[config.mk]
export PLATFORM = asap7
export DESIGN_NAME = pc_fetch
export DESIGN_NICKNAME = d
export VERILOG_FILES = /design/src/rtl/pc_fetch_pkg.sv /design/src/rtl/pc_next_sel.sv /design/src/rtl/pc_fetch.sv
export SDC_FILE = /design/constraint.sdc
export NUM_CORES = 1
export LEC_CHECK = 0
export ABC_CLOCK_PERIOD_IN_PS = 710
export BUFFER_PORTS_ARGS = -buffer_cell BUFx2_ASAP7_75t_R
export CAP_MARGIN = 20
export CORE_ASPECT_RATIO = 1.2
export CORE_UTILIZATION = 36
export CORNER = WC
export CTS_BUF_LIST = BUFx4_ASAP7_75t_R BUFx8_ASAP7_75t_R
export DETAILED_ROUTE_END_ITERATION = 6
export GPL_ROUTABILITY_DRIVEN = 0
export MAX_ROUTING_LAYER = M5
export PLACE_DENSITY_LB_ADDON = 0.12
export SYNTH_ARGS = -nofsm -noshare
export SYNTH_HDL_FRONTEND = slang
export SYNTH_SLANG_ARGS = --single-unit
[constraint.sdc]
# times in ps, capacitances in fF
create_clock -name clk -period 710 [get_ports clk]
set_clock_uncertainty 20 [all_clocks]
set_input_delay 71 -clock clk [delete_from_list [all_inputs] [get_ports clk]]
set_output_delay 71 -clock clk [all_outputs]
set_load 2 [all_outputs]
[src/rtl/pc_fetch_pkg.sv]
// Shared widths, constants and helpers for the instruction fetch stage.
package pc_fetch_pkg;

  localparam int WORD_W    = 32;
  localparam int J_INDEX_W = 26;

  localparam logic [WORD_W-1:0] NOP_INSTR = 32'h0000_0000;
  localparam logic [WORD_W-1:0] PC_STEP   = 32'd4;

  // Clear the byte-offset bits so the result is a word address.
  function automatic logic [WORD_W-1:0] align_word(input logic [WORD_W-1:0] addr);
    return {addr[WORD_W-1:2], 2'b00};
  endfunction

endpackage

[src/rtl/pc_next_sel.sv]
// Combinational next-PC selection: stall hold > jump > branch > sequential.
module pc_next_sel
  import pc_fetch_pkg::*;
(
  input  logic [WORD_W-1:0]    pc,
  input  logic                 stall,
  input  logic                 jump,
  input  logic [J_INDEX_W-1:0] jump_index,
  input  logic                 branch_taken,
  input  logic [WORD_W-1:0]    branch_target,
  output logic [WORD_W-1:0]    next_pc,
  output logic                 redirect,
  output logic                 misalign
);

  logic [WORD_W-1:0] pc_plus4;

  // Pick the next PC; a held cycle ignores redirects entirely.
  always_comb begin
    pc_plus4 = pc + PC_STEP;
    next_pc  = pc_plus4;
    redirect = 1'b0;
    misalign = 1'b0;
    if (stall) begin
      next_pc = pc;
    end else if (jump) begin
      next_pc  = {pc_plus4[WORD_W-1:WORD_W-4], jump_index, 2'b00};
      redirect = 1'b1;
    end else if (branch_taken) begin
      next_pc  = align_word(branch_target);
      redirect = 1'b1;
      misalign = |branch_target[1:0];
    end else begin
      next_pc = pc_plus4;
    end
  end

endmodule

[src/rtl/pc_fetch.sv]
// Instruction fetch stage: PC register, IF/ID pipeline register,
// accepted-instruction counter and sticky address-error flag.
module pc_fetch
  import pc_fetch_pkg::*;
#(
  parameter logic [31:0] RESET_ADDR = 32'h0000_0000,
  parameter int          MEM_BYTES  = 1024
) (
  input  logic                 clk,
  input  logic                 reset,
  input  logic                 stall,
  input  logic                 branch_taken,
  input  logic [WORD_W-1:0]    branch_target,
  input  logic                 jump,
  input  logic [J_INDEX_W-1:0] jump_index,
  output logic [WORD_W-1:0]    Address,
  input  logic [WORD_W-1:0]    Instruction,
  output logic [WORD_W-1:0]    if_id_instr,
  output logic [WORD_W-1:0]    if_id_pc_plus4,
  output logic                 if_id_valid,
  output logic [WORD_W-1:0]    fetch_count,
  output logic                 addr_err
);

  localparam logic [WORD_W-1:0] MEM_LIMIT = WORD_W'(MEM_BYTES);

  logic [WORD_W-1:0] pc;
  logic [WORD_W-1:0] pc_plus4;
  logic [WORD_W-1:0] next_pc;
  logic              redirect;
  logic              misalign;

  // Memory sees the PC with no added latency.
  assign Address  = pc;
  assign pc_plus4 = pc + PC_STEP;

  pc_next_sel u_next_sel (
    .pc            (pc),
    .stall         (stall),
    .jump          (jump),
    .jump_index    (jump_index),
    .branch_taken  (branch_taken),
    .branch_target (branch_target),
    .next_pc       (next_pc),
    .redirect      (redirect),
    .misalign      (misalign)
  );

  // Advance PC, load or flush IF/ID, count accepted fetches, latch errors.
  always_ff @(posedge clk) begin
    if (reset) begin
      pc             <= RESET_ADDR;
      if_id_instr    <= NOP_INSTR;
      if_id_pc_plus4 <= 32'h0000_0000;
      if_id_valid    <= 1'b0;
      fetch_count    <= 32'h0000_0000;
      addr_err       <= 1'b0;
    end else begin
      pc <= next_pc;
      if ((pc >= MEM_LIMIT) || misalign) begin
        addr_err <= 1'b1;
      end
      if (!stall) begin
        if_id_pc_plus4 <= pc_plus4;
        if (redirect) begin
          // The word fetched this cycle is on the wrong path: drop it.
          if_id_instr <= NOP_INSTR;
          if_id_valid <= 1'b0;
        end else begin
          if_id_instr <= Instruction;
          if_id_valid <= 1'b1;
          fetch_count <= fetch_count + 32'd1;
        end
      end
    end
  end

endmodule

# [After elaboration in Yosys (flattened, before gate mapping)]
# Index checks and enable logic that the tools add are counted.
[word_totals] in_bits=95 register_bits=130 word_cells=24 out_inout_bits=130
[classes] n_mux=10 n_bitwise=2 n_lt_le_gt_ge=1 addsub=2 n_reduce_logical=3
[ops] op="$mux 32" n=3
[ops] op="$add 32x1->32 const B" n=1
[ops] op="$add 32x3->32 const B" n=1
[ops] op="$ge 32x11->1 const B" n=1
[ops] op="$mux 1" n=7
[ops] op="$not 1->1" n=2
[ops] op="$reduce_and 2->1" n=1
[ops] op="$reduce_or 2->1" n=1
[ops] op="$logic_or 1x1->1" n=1

# [Logic depth before layout (Yosys ltp)]
# Gate-level depths: netlist of run 1.
[logic_depth] word_depth=5 ltp_mapped=8 mapped_depth_nobuf=5

# [Cells and area by module]
# A second synthesis of run 1 with hierarchy kept.
[unflattened] cells_unflattened=936 hier_area_um2=111.989
[modules_own_cells] mod="pc_fetch" instances=1 area_each_um2=84.083 cells_each=670 seq_area_each_um2=37.908
[modules_own_cells] mod="pc_next_sel" instances=1 area_each_um2=27.906 cells_each=266 seq_area_each_um2=0.000

# [Worst setup path before layout of run 1]
# OpenSTA, ideal clock, no wires.
[synth_path] path_kind="register -> register" start="register pc[3] (netlist: Address[3])" end="register pc[30] (netlist: Address[30])" slack_ps=201.8 arrival_ps=458.3 path_buffers=1 period_less_slack_ps=508.2 stages_incl_launch_ff=7 path_cell_list="DFFHQNx1 OR5x1 BUFx6f OR3x2 OR3x1 OR5x1 NAND3x1"
[synth_between] elab_chain_len=3
[synth_rtl] item="from (decl)" line_no="pc_fetch.sv:27" text="logic [WORD_W-1:0] pc;"
[synth_rtl] item="from (signal assigned)" line_no="pc_fetch.sv:59" text="pc <= next_pc;"
[synth_rtl] item="$add 32x3->32 (*)" line_no="pc_next_sel.sv:20" text="pc_plus4 = pc + PC_STEP;"
[synth_rtl] item="$mux 32" line_no="pc_next_sel.sv:29" text="end else if (branch_taken) begin"
[synth_rtl] item="$mux 32 (*)" line_no="pc_next_sel.sv:26" text="end else if (jump) begin"
# Mark *: on every way between the ends. The rest lies on a longest branch, timed or not.
# A chain may end at the register's enable or synchronous reset.

# [Final worst setup path of run 1]
[layout_path] start="register pc[2] (netlist: Address[2])" end="register pc[20] (netlist: Address[20])"
[layout_between] elab_chain_len=3
[layout_rtl] item="$add 32x3->32" line_no="pc_next_sel.sv:20"
[layout_rtl] item="$mux 32" line_no="pc_next_sel.sv:29"
[layout_rtl] item="$mux 32" line_no="pc_next_sel.sv:26"
# Every way passes these cells.

==> results of run 1 <==
cells by family (layout without fill, tap and decap cells):
kind of cell	Yosys count	in the layout	share of synthesized area
buffers and inverters	222	433	0.123
AND/OR/NAND/NOR	284	284	0.261
XOR/XNOR	16	16	0.0256
other	1	4	0.000437
AO/OA/AOI/OAI	191	191	0.222
flip-flops	126	126	0.367
registers in the layout, indices dropped and copies added, names as in the netlist:
| register | flops |
|---|---|
| Address | 30 |
| if_id_instr | 32 |
| if_id_pc_plus4 | 30 |
| if_id_valid | 1 |
| addr_err | 1 |
| fetch_count | 32 |
cell usage after synthesis, types with 7 or more instances:
library cell,n,area share
AO221x1,19,0.028
OR5x1,8,0.0093
OA211x2,23,0.027
BUFx2,79,0.058
NAND2x1,33,0.029
NOR2x1,16,0.014
AO21x1,63,0.055
XNOR2x2,15,0.024
DFFHQNx1,126,0.37
AOI21x1,16,0.019
AND2x2,60,0.052
INVx1,138,0.060
AOI22x1,7,0.010
OA21x2,18,0.018
AND3x1,59,0.052
OAI21x1,17,0.020
OR4x1,22,0.022
AO32x1,9,0.010
OR2x2,19,0.017
OR3x1,47,0.041
AND4x1,8,0.0082
critical path: stages (launching register included):
cell and delay, ps:
DFFHQNx1 120, OR5x1 101, OR4x1 126, OR3x1 81, AO21x1 39, OA211x2 55
worst paths after layout:
path / start / to / slack, ps / depth (start not counted)
worst max-delay path: Address[2] / Address[20] / 154 / 5
worst min-delay path: jump_index[16] / Address[18] / 6 / 4
worst max register to register: Address[2] / Address[20] / 154 / 5
worst min register to register: fetch_count[22] / fetch_count[22] / 70 / 1
cell type report:
cell class,count,area share
clock buffers,20,0.0282
clock inverters,12,0.00863
inverters,138,0.0502
multi-input cells,491,0.419
flip-flops and latches,126,0.302
well taps,134,0.0321
tie cells,4,0.00144
repair buffers,263,0.159
power breakdown:
part	total (mW)	internal, mW	switching (mW)
combinational	0.0600	0.0295	0.0293
sequential	0.178	0.173	0.00536
clock	0.150	0.0794	0.0708
total	0.389	0.282	0.105
per-layer routing:
metal  global-route usage  up-vias  part of all wire
M5                 0.0277        0             0.041
M3                  0.175      412              0.47
M2                  0.197     4275              0.41
M1                      -     3220                 -
M7                      -        -                 0
M4                 0.0330      129             0.073
M6                      -        0                 0
what timing repair did:
item / CTS / global route
hold buffers: 21 / 13
resized for setup: 0 / 0
hold endpoints to repair: 14 / 12
==> summary.txt, run 1 <==
Final layout
  • Final Core Density: 0.443
  • Share of post-route cells with drive strength above 1: 0.417
  • Fill cell count: 1512
  • Final nets: about 1100
  • Design Area, Final: 122 um^2
  • Most frequent cells in the layout: BUFx2 (257), INVx1 (136), DFFHQNx1 (126), AO21x1 (63), AND2x2 (60)
  • Area of the multi-input gates: 51.0 um^2
  • Cell Count, Final, Fillers Out: 1188
  • P&R area growth vs syn: 21.6%
  • Number of diodes: 0
  • Most common cell after layout, fill and taps aside: BUFx2
  • FF+latch area: around 37 um^2

Run
  • Max-cap violations: 0

Worst hold path
  • Hold Path Class: primary input to register

Timing
  • Setup TNS: 0 ps
  • Setup Viol. Count Final: 0
  • Final setup margin: 154 ps
  • Slew HR: 0.203
  • Fmax: roughly 1800 MHz
  • Worst-Margin Slew: 255 ps
  • Fin crit share: 0.783
  • RSZ-0062 raised after global routing: false
  • Max-slew violations: 0
  • Min cycle time layout: 556 ps
  • Hold WS: 5.70 ps
  • Hold violation count in the final report: 0

Synthesis
  • Post-synth cell types: 37
  • Main synth FF type: DFFHQNx1
  • Synthesized instance count: 840
  • Asr flop ratio synth: 0
  • Mean Syn Cell Area: 0.119 um^2
  • YS warnings: 1
  • Post-synthesis register bit count: approximately 130
  • Sequential fraction of the synthesis area: 0.367
  • Synth Cell Area: ~100 um^2

CTS
  • CTS H-tree lvls: 4
  • Max Buffers Root-to-Sink: 2
  • Total CTS buffers: 17
  • CTS clk-pin slew, worst paths: approximately 25 ps
  • CTS tree: done
  • Clock sinks: 126
  • Postcts setup bufs: 0
  • Clock Latency Late Sink: 118 ps
  • Root Driver: BUFx4

Floorplanning
  • Core area: 274 um^2
  • IO Count: ~230
  • Die X: 17.2 um
  • Initial Utilization: 0.365
  • Row cnt: 67
  • DIE AREA: approximately 350 um^2
  • Die height: approximately 20 um

Routing
  • M4 wire len: 186 um
  • DR iter-0 viols: between 150 and 200
  • Drt wl/cell: 2.16 um
  • TritonRoute pass-1 iters: 4
  • Post-route ant nets: 0
  • Via count: 8036
  • Total wire length: approximately 2600 um
  • M2 WL: around 1100 um
  • Routed vias/inst: 6.76
  • # DRC: 0
  • M3 WL post-DR: 1220 um

Power
  • Leak Pwr: 1580 nW
  • Overall Power: 389 uW
  • Worst vdd ir: 0.00124 V
  • P per Cell Area: 3190 nW/um^2

Critical path
  • Critical path class: register to register
  • Crit end category: register
  • Arr. time, crit path: around 640 ps
  • Worst EP required: 798 ps
  • Crit start category: register
  • Largest fanout on the critical path: 13

Place
  • Placed cells: 1122
  • Dpl cell area: 115 um^2
  • Post-DP HPWL: roughly 1800 um
  • Setup slack at placement: 122 ps
  • I/O Buffers: 220

Outcome
  • Status: complete, no violations

GRT
  • Largest net degree at the start of global routing: 88
  • Global-route wire length before repair: about 3900 um
  • Gr usage total: 0.115
  • Total gr overflow: 0
  • Vias in the first global route: 7500
(Power assumes the default switching activity.)
==> run 2: changes to the inputs <==
--- a/config.mk
+++ b/config.mk
@@ -5,7 +5,8 @@
 export SDC_FILE = /design/constraint.sdc
 export NUM_CORES = 1
 export LEC_CHECK = 0
-export ABC_CLOCK_PERIOD_IN_PS = 710
+export ABC_AREA = 1
+export ABC_CLOCK_PERIOD_IN_PS = 540
 export BUFFER_PORTS_ARGS = -buffer_cell BUFx2_ASAP7_75t_R
 export CAP_MARGIN = 20
 export CORE_ASPECT_RATIO = 1.2
==> constraint.sdc (replaced) <==
# times in ps, capacitances in fF
create_clock -name clk -period 540 [get_ports clk]
set_clock_uncertainty 20 [all_clocks]
set_input_delay 54 -clock clk [delete_from_list [all_inputs] [get_ports clk]]
set_output_delay 54 -clock clk [all_outputs]
set_load 2 [all_outputs]
==> run 2 against run 1 <==
  * Global-route usage rose by 0.44 points
  * Sequential share of layout area is 3.0 points lower
  * Critical path depth rose by 4
  * Cell count rose by 14%
  * Utilization increased by 3.3 points
  * Synthesized area increased by 3.3%
  * Setup slack worse by 110 ps
  * Critical path type unchanged
==> summary.txt, run 2 <==
Outcome
  • Status: complete, no violations

GRT
  • Vias in the first global route: roughly 8200
  • Gr usage total: 0.120
  • Largest net degree at the start of global routing: 88
  • Total gr overflow: 0
  • Global-route wire length before repair: 4170 um

Final layout
  • Top Registers: fetch_count: 32 flops, if_id_instr: 32 flops
  • Number of diodes: 0
  • P&R area growth vs syn: 30.7%
  • Share of post-route cells with drive strength above 1: 0.468
  • Most frequent cells in the layout: BUFx2 (358), INVx1 (178), DFFHQNx1 (126), OA21x2 (75), NAND2x1 (67)
  • Final nets: ~1300
  • Most common cell after layout, fill and taps aside: BUFx2

Synthesis
  • Post-synth cell types: 30
  • Most common cell in the netlist: INVx1
  • Ranking of synthesized cells by area: DFFHQNx1 (36%), INVx1 (7.6%), OA21x2 (7.4%)
  • Synth top cells by count: INVx1 (180), DFFHQNx1 (126), OA21x2 (75)
  • Sequential fraction of the synthesis area: 0.355
  • Yosys top cell by area: DFFHQNx1
  • Synthesized instance count: slightly below 900
  • Synth top area share: 0.355
  • Synth Cell Area: 103 um^2
  • Asr flop ratio synth: 0
  • Post-synthesis register bit count: around 130
  • YS warnings: 1
  • Main synth FF type: DFFHQNx1
  • Mean Syn Cell Area: 0.118 um^2

Critical path
  • Largest fanout on the critical path: 6
  • Arr. time, crit path: 566 ps
  • Crit end category: register
  • Worst EP required: 615 ps
  • Crit start category: register
  • R2R cell count: 9
  • Critical path class: register to register

Routing
  • # DRC: 0
  • Via count: 8306
  • DR iter-0 viols: 155
  • M2 WL: 955 um
  • Post-route ant nets: 0
  • M4 wire len: 198 um
  • Total wire length: between 2000 and 3000 um
  • Routed vias/inst: just over 6
  • TritonRoute pass-1 iters: 4
  • Drt wl/cell: 1.99 um
  • M3 WL post-DR: between 1000 and 1500 um
  • Uppermost layer routed: M5

Floorplanning
  • DIE AREA: 359 um^2
  • Die X: 17.5 um
  • IO Count: 225
  • Row cnt: slightly below 70
  • Die height: just over 20 um
  • Initial Utilization: 0.365
  • Core area: roughly 280 um^2

Power
  • Worst vdd ir: roughly 0.0017 V
  • Leak Pwr: 1660 nW
  • Overall Power: 526 uW
  • P per Cell Area: 3890 nW/um^2

CTS
  • Root Driver: BUFx4
  • CTS clk-pin slew, worst paths: between 20 and 25 ps
  • CTS tree: done
  • Clock sinks: 126
  • Resize count post-CTS: 0
  • Max Buffers Root-to-Sink: 2
  • Postcts setup bufs: 0
  • Hold-fix buffers, CTS: 129
  • Total CTS buffers: 17
  • CTS H-tree lvls: 4
  • Clock Latency Late Sink: roughly 120 ps

Run
  • Max-cap violations: 0

Timing
  • Max-slew violations: 0
  • Setup TNS: 0 ps
  • Slew HR: 0.312
  • Setup Viol. Count Final: 0
  • RSZ-0062 raised after global routing: false
  • Hold WS: between 8 and 9 ps
  • Worst-Margin Slew: 220 ps
  • Min cycle time layout: 492 ps
  • Fmax: 2030 MHz
  • Hold violation count in the final report: 0
  • Fin crit share: 0.910

Place
  • I/O Buffers: 220
  • Post-DP HPWL: 2020 um

Worst hold path
  • Hold Path Class: primary input to register
  • Worst hold stages: 5
==> run 2: cell count changes in the layout (fill, tap and decap cells not counted), moves of 20 or more <==
| cell | before | now |
|---|---|---|
| AO22x1 | 2 | 33 |
| BUFx2 | 257 | 358 |
| AO21x1 | 63 | 25 |
| OA21x2 | 18 | 75 |
| AND3x1 | 59 | 36 |
| OR3x1 | 47 | 2 |
| OA211x2 | 23 | 3 |
| AOI21x1 | 16 | 43 |
| INVx1 | 136 | 178 |
| NOR2x1 | 16 | 61 |
| OR4x1 | 22 | 2 |
| NAND2x1 | 33 | 67 |
==> run 2: worst paths after layout <==
| path | start | endpoint | slack, ps |
|---|---|---|---|
| worst max-delay path | Address[2] | Address[15] | 48 |
| worst min-delay path | branch_taken | fetch_count[31] | 8 |
| worst max register to register | Address[2] | Address[15] | 48 |
| worst min register to register | fetch_count[25] | fetch_count[25] | 66 |
==> run 2: area by class of cell <==
cell class	count	area [um^2]
inverters	186	8.30
flip-flops and latches	126	36.7
repair buffers	366	27.1
multi-input cells	510	54.6
tie cells	4	0.175
well taps	136	3.97
clock inverters	7	0.452
clock buffers	23	3.81
fillers	1578	148
==> run 2: cells by family (layout without fill, tap and decap cells) <==
logic type / after synthesis / after routing / synth area share
buffers and inverters: 237 / 582 / 0.116
and+or+nand+nor: 272 / 272 / 0.253
other: 1 / 4 / 0.000423
xor gates and xnor gates: 15 / 15 / 0.0233
AOI/OAI and AO/OA: 223 / 223 / 0.251
DFF: 126 / 126 / 0.355
==> run 2: metrics by stage <==
stage | utilization | worst slack, ps | instance area, um^2 | cells
6_report | 0.477 | 48.5 | 135 | 1358
5_1_grt | 0.477 | 33.6 | 135 | 1358
4_1_cts | 0.475 | 49.1 | 135 | 1352
3_5_place_dp | 0.427 | 67.0 | 121 | 1193
3_3_place_gp | 0.427 | 72.5 | 121 | 1193
2_1_floorplan | - | 99.1 | 104 | 877
==> run 2: critical path: stages, from the launching register on <==
cell	delay, ps
DFFHQNx1	108
NOR2x2	43
NAND2x2	47
NOR2x2	42
NAND2x2	39
NOR2x1	39
XOR2x2	63
AOI21x1	17
AOI21x1	23
BUFx2	29
==> run 2: layer usage <==
metal  vias to the layer above  global-route usage
M6                           0                   -
M5                           0              0.0314
M2                        4290               0.183
M4                         150              0.0282
M3                         403               0.202
M7                           -                   -
M1                        3463                   -
==> run 2: power breakdown <==
| group | switching [mW] | leakage [nW] | total, mW | internal, mW |
|---|---|---|---|---|
| Sequential | 0.00775 | 337 | 0.236 | 0.228 |
| Combinational | 0.0472 | 1240 | 0.0997 | 0.0513 |
| Clock | 0.0809 | 77.0 | 0.190 | 0.109 |
| Total | 0.136 | 1660 | 0.526 | 0.388 |
==> run 3: changes to the inputs <==
--- a/config.mk
+++ b/config.mk
@@ -9,8 +9,7 @@
 export ABC_CLOCK_PERIOD_IN_PS = 540
 export BUFFER_PORTS_ARGS = -buffer_cell BUFx2_ASAP7_75t_R
 export CAP_MARGIN = 20
-export CORE_ASPECT_RATIO = 1.2
-export CORE_UTILIZATION = 36
+export CORE_UTILIZATION = 55
 export CORNER = WC
 export CTS_BUF_LIST = BUFx4_ASAP7_75t_R BUFx8_ASAP7_75t_R
 export DETAILED_ROUTE_END_ITERATION = 6
==> run 3 against run 2 <==
  * Non-clock buffer count down 15
  * Largest power group unchanged
  * Total power down 2.0%
  * Die area down 31%
  * Utilization up 24 points
  * Sequential power about the same
  * Register-to-register slack about the same
  * Setup slack worse by 0.69 ps
  * Cell area down 1.8%
  * Critical path type unchanged
  * Highest routed layer unchanged
  * Wire length down 10%
==> summary.txt, run 3 (synthesized netlist as in run 2, its figures left out) <==
Outcome
  • Status: complete, no violations

Floorplanning
  • Die height: 15.7 um
  • IO Count: between 200 and 250
  • DIE AREA: 247 um^2
  • Initial Utilization: 0.561
  • Row cnt: 50
  • Core area: 184 um^2
  • Die X: roughly 16 um

Critical path
  • Critical path's slowest cell: DFFHQNx1
  • Arr. time, crit path: 563 ps
  • CP cell instances: NOR2x2, NAND2x2, NOR2x2, NAND2x2, NOR2x1, XOR2x2, AOI21x1, AOI21x1, BUFx2
  • Crit start category: register
  • R2R cell count: 9
  • RR Endpoint: Address[15]
  • Largest fanout on the critical path: 6
  • Largest delay share family, worst path: simple AND/OR/NAND/NOR gates
  • Worst EP required: slightly above 600 ps
  • Reg2reg setup slack: ~48 ps
  • Crit end category: register
  • Worst r2r src: Address[3]
  • Critical path class: register to register
  • Max stage delay on crit path: 110 ps
  • WP buf/inv: 1

GRT
  • Vias in the first global route: 7997
  • Total gr overflow: 0
  • Largest net degree at the start of global routing: 88
  • Global-route wire length before repair: 3740 um
  • Gr usage total: 0.153

Timing
  • Max-slew violations: 0
  • Setup Viol. Count Final: 0
  • Worst-Margin Slew: 231 ps
  • RSZ-0062 raised after global routing: false
  • Hold violation count in the final report: 0
  • Setup TNS: 0 ps
  • Slew HR: 0.277
  • Fmax: 2030 MHz
  • Fin crit share: 0.912
  • Min cycle time layout: 492 ps

Place
  • Post-DP HPWL: 1700 um
  • Placed cells: ~1200
  • I/O Buffers: 220

Routing
  • # DRC: 0
  • Drt wl/cell: 1.84 um
  • Via count: roughly 8400
  • Total wire length: 2410 um
  • Routed vias/inst: between 6 and 7
  • Post-route ant nets: 0
  • DR iter-0 viols: roughly 170
  • TritonRoute pass-1 iters: 4

Final layout
  • Share of post-route cells with drive strength above 1: 0.462
  • Most common cell after layout, fill and taps aside: BUFx2
  • Final nets: 1291
  • Top Registers: fetch_count: 32 flops, if_id_instr: 32 flops
  • Cell Count, Final, Fillers Out: 1309
  • Number of diodes: 0
  • Fill cell count: 1002
  • P&R area growth vs syn: 28.3%
  • Most frequent cells in the layout: BUFx2 (346), INVx1 (178), DFFHQNx1 (126), OA21x2 (75), NAND2x1 (67)

CTS
  • Clock sinks: 126
  • Root Driver: BUFx4
  • CTS clk-pin slew, worst paths: around 26 ps
  • Total CTS buffers: 17
  • Clock Latency Late Sink: about 110 ps
  • Max Buffers Root-to-Sink: 2
  • Postcts setup bufs: 0
  • Hold-fix buffers, CTS: 97
  • CTS tree: done
  • CTS H-tree lvls: 4
  • Resize count post-CTS: 0

Run
  • Max-cap violations: 0

Power
  • Part of the power in the clock network: 0.352
  • Sw Pwr: about 140 uW
  • Switching Share: 0.268
  • Worst vdd ir: 0.00172 V
  • Leak Pwr: 1630 nW
  • P per Cell Area: 3890 nW/um^2
  • Total internal power: about 380 uW
  • Comb pwr share: 0.189
  • Sequential share of power: 0.458

Worst hold path
  • Worst hold stages: 4
  • Hold Path Sink: if_id_instr[29]
  • Hold_sp: Instruction[29]
  • Hold Path Class: primary input to register
-- run 3: worst max-delay path by stage --
stage,start,endpoint,slack [ps],cells after the start
detailed placement,Address[2],Address[31],72,9
global placement,Address[2],Address[31],78,9
global route,Address[3],Address[15],29,9
CTS,Address[3],Address[15],50,9
floorplan,Address[2],Address[31],99,9
finish,Address[3],Address[15],48,9
-- run 3: cell type report --
cell class	count	area (um^2)	share of cell area
inverter	186	8.30	0.0626
timing repair buffer	351	25.8	0.194
sequential	126	36.7	0.277
tap	100	2.92	0.0220
tie	4	0.175	0.00132
clock buffer	20	3.28	0.0247
multi-input combinational	510	54.6	0.412
clock inverter	12	0.846	0.00638
-- run 3: stage by stage --
step                instance area (um^2)  hold WS [ps]  total power [mW]  setup WS (ps)   util
floorplan                            104          43.5             0.303           99.1      -
global placement                     120          64.6             0.327           77.6  0.649
detailed placement                   120          65.0             0.328           71.6  0.649
CTS                                  131         0.119             0.515           50.4  0.710
global route                         133        0.0801             0.530           29.0  0.719
finish                               133          6.77             0.515           47.8  0.719
-- run 3: worst reg2reg max path: stages, from the launching register on --
cell	delay, ps
DFFHQNx1	110
NOR2x2	40
NAND2x2	47
NOR2x2	42
NAND2x2	41
NOR2x1	38
XOR2x2	61
AOI21x1	16
AOI21x1	24
BUFx2	30
-- run 3: per-layer routing --
metal	global-route usage	wire length (um)	part of all wire	vias up
M2	0.273	949	0.39	4330
M4	0.0410	257	0.11	116
M6	-	0	0	0
M1	-	-	-	3435
M5	0.0358	96	0.040	0
M3	0.224	1110	0.46	528
M7	-	0	0	-
-- run 3: power groups by stage --
stage,clock network (mW),logic (mW),registers [mW]
after detailed placement,0,0.0846,0.243
after CTS,0.184,0.0949,0.236
after global routing,0.191,0.103,0.237
final,0.182,0.0976,0.236
after floorplan,0,0.0615,0.241
after global placement,0,0.0845,0.243
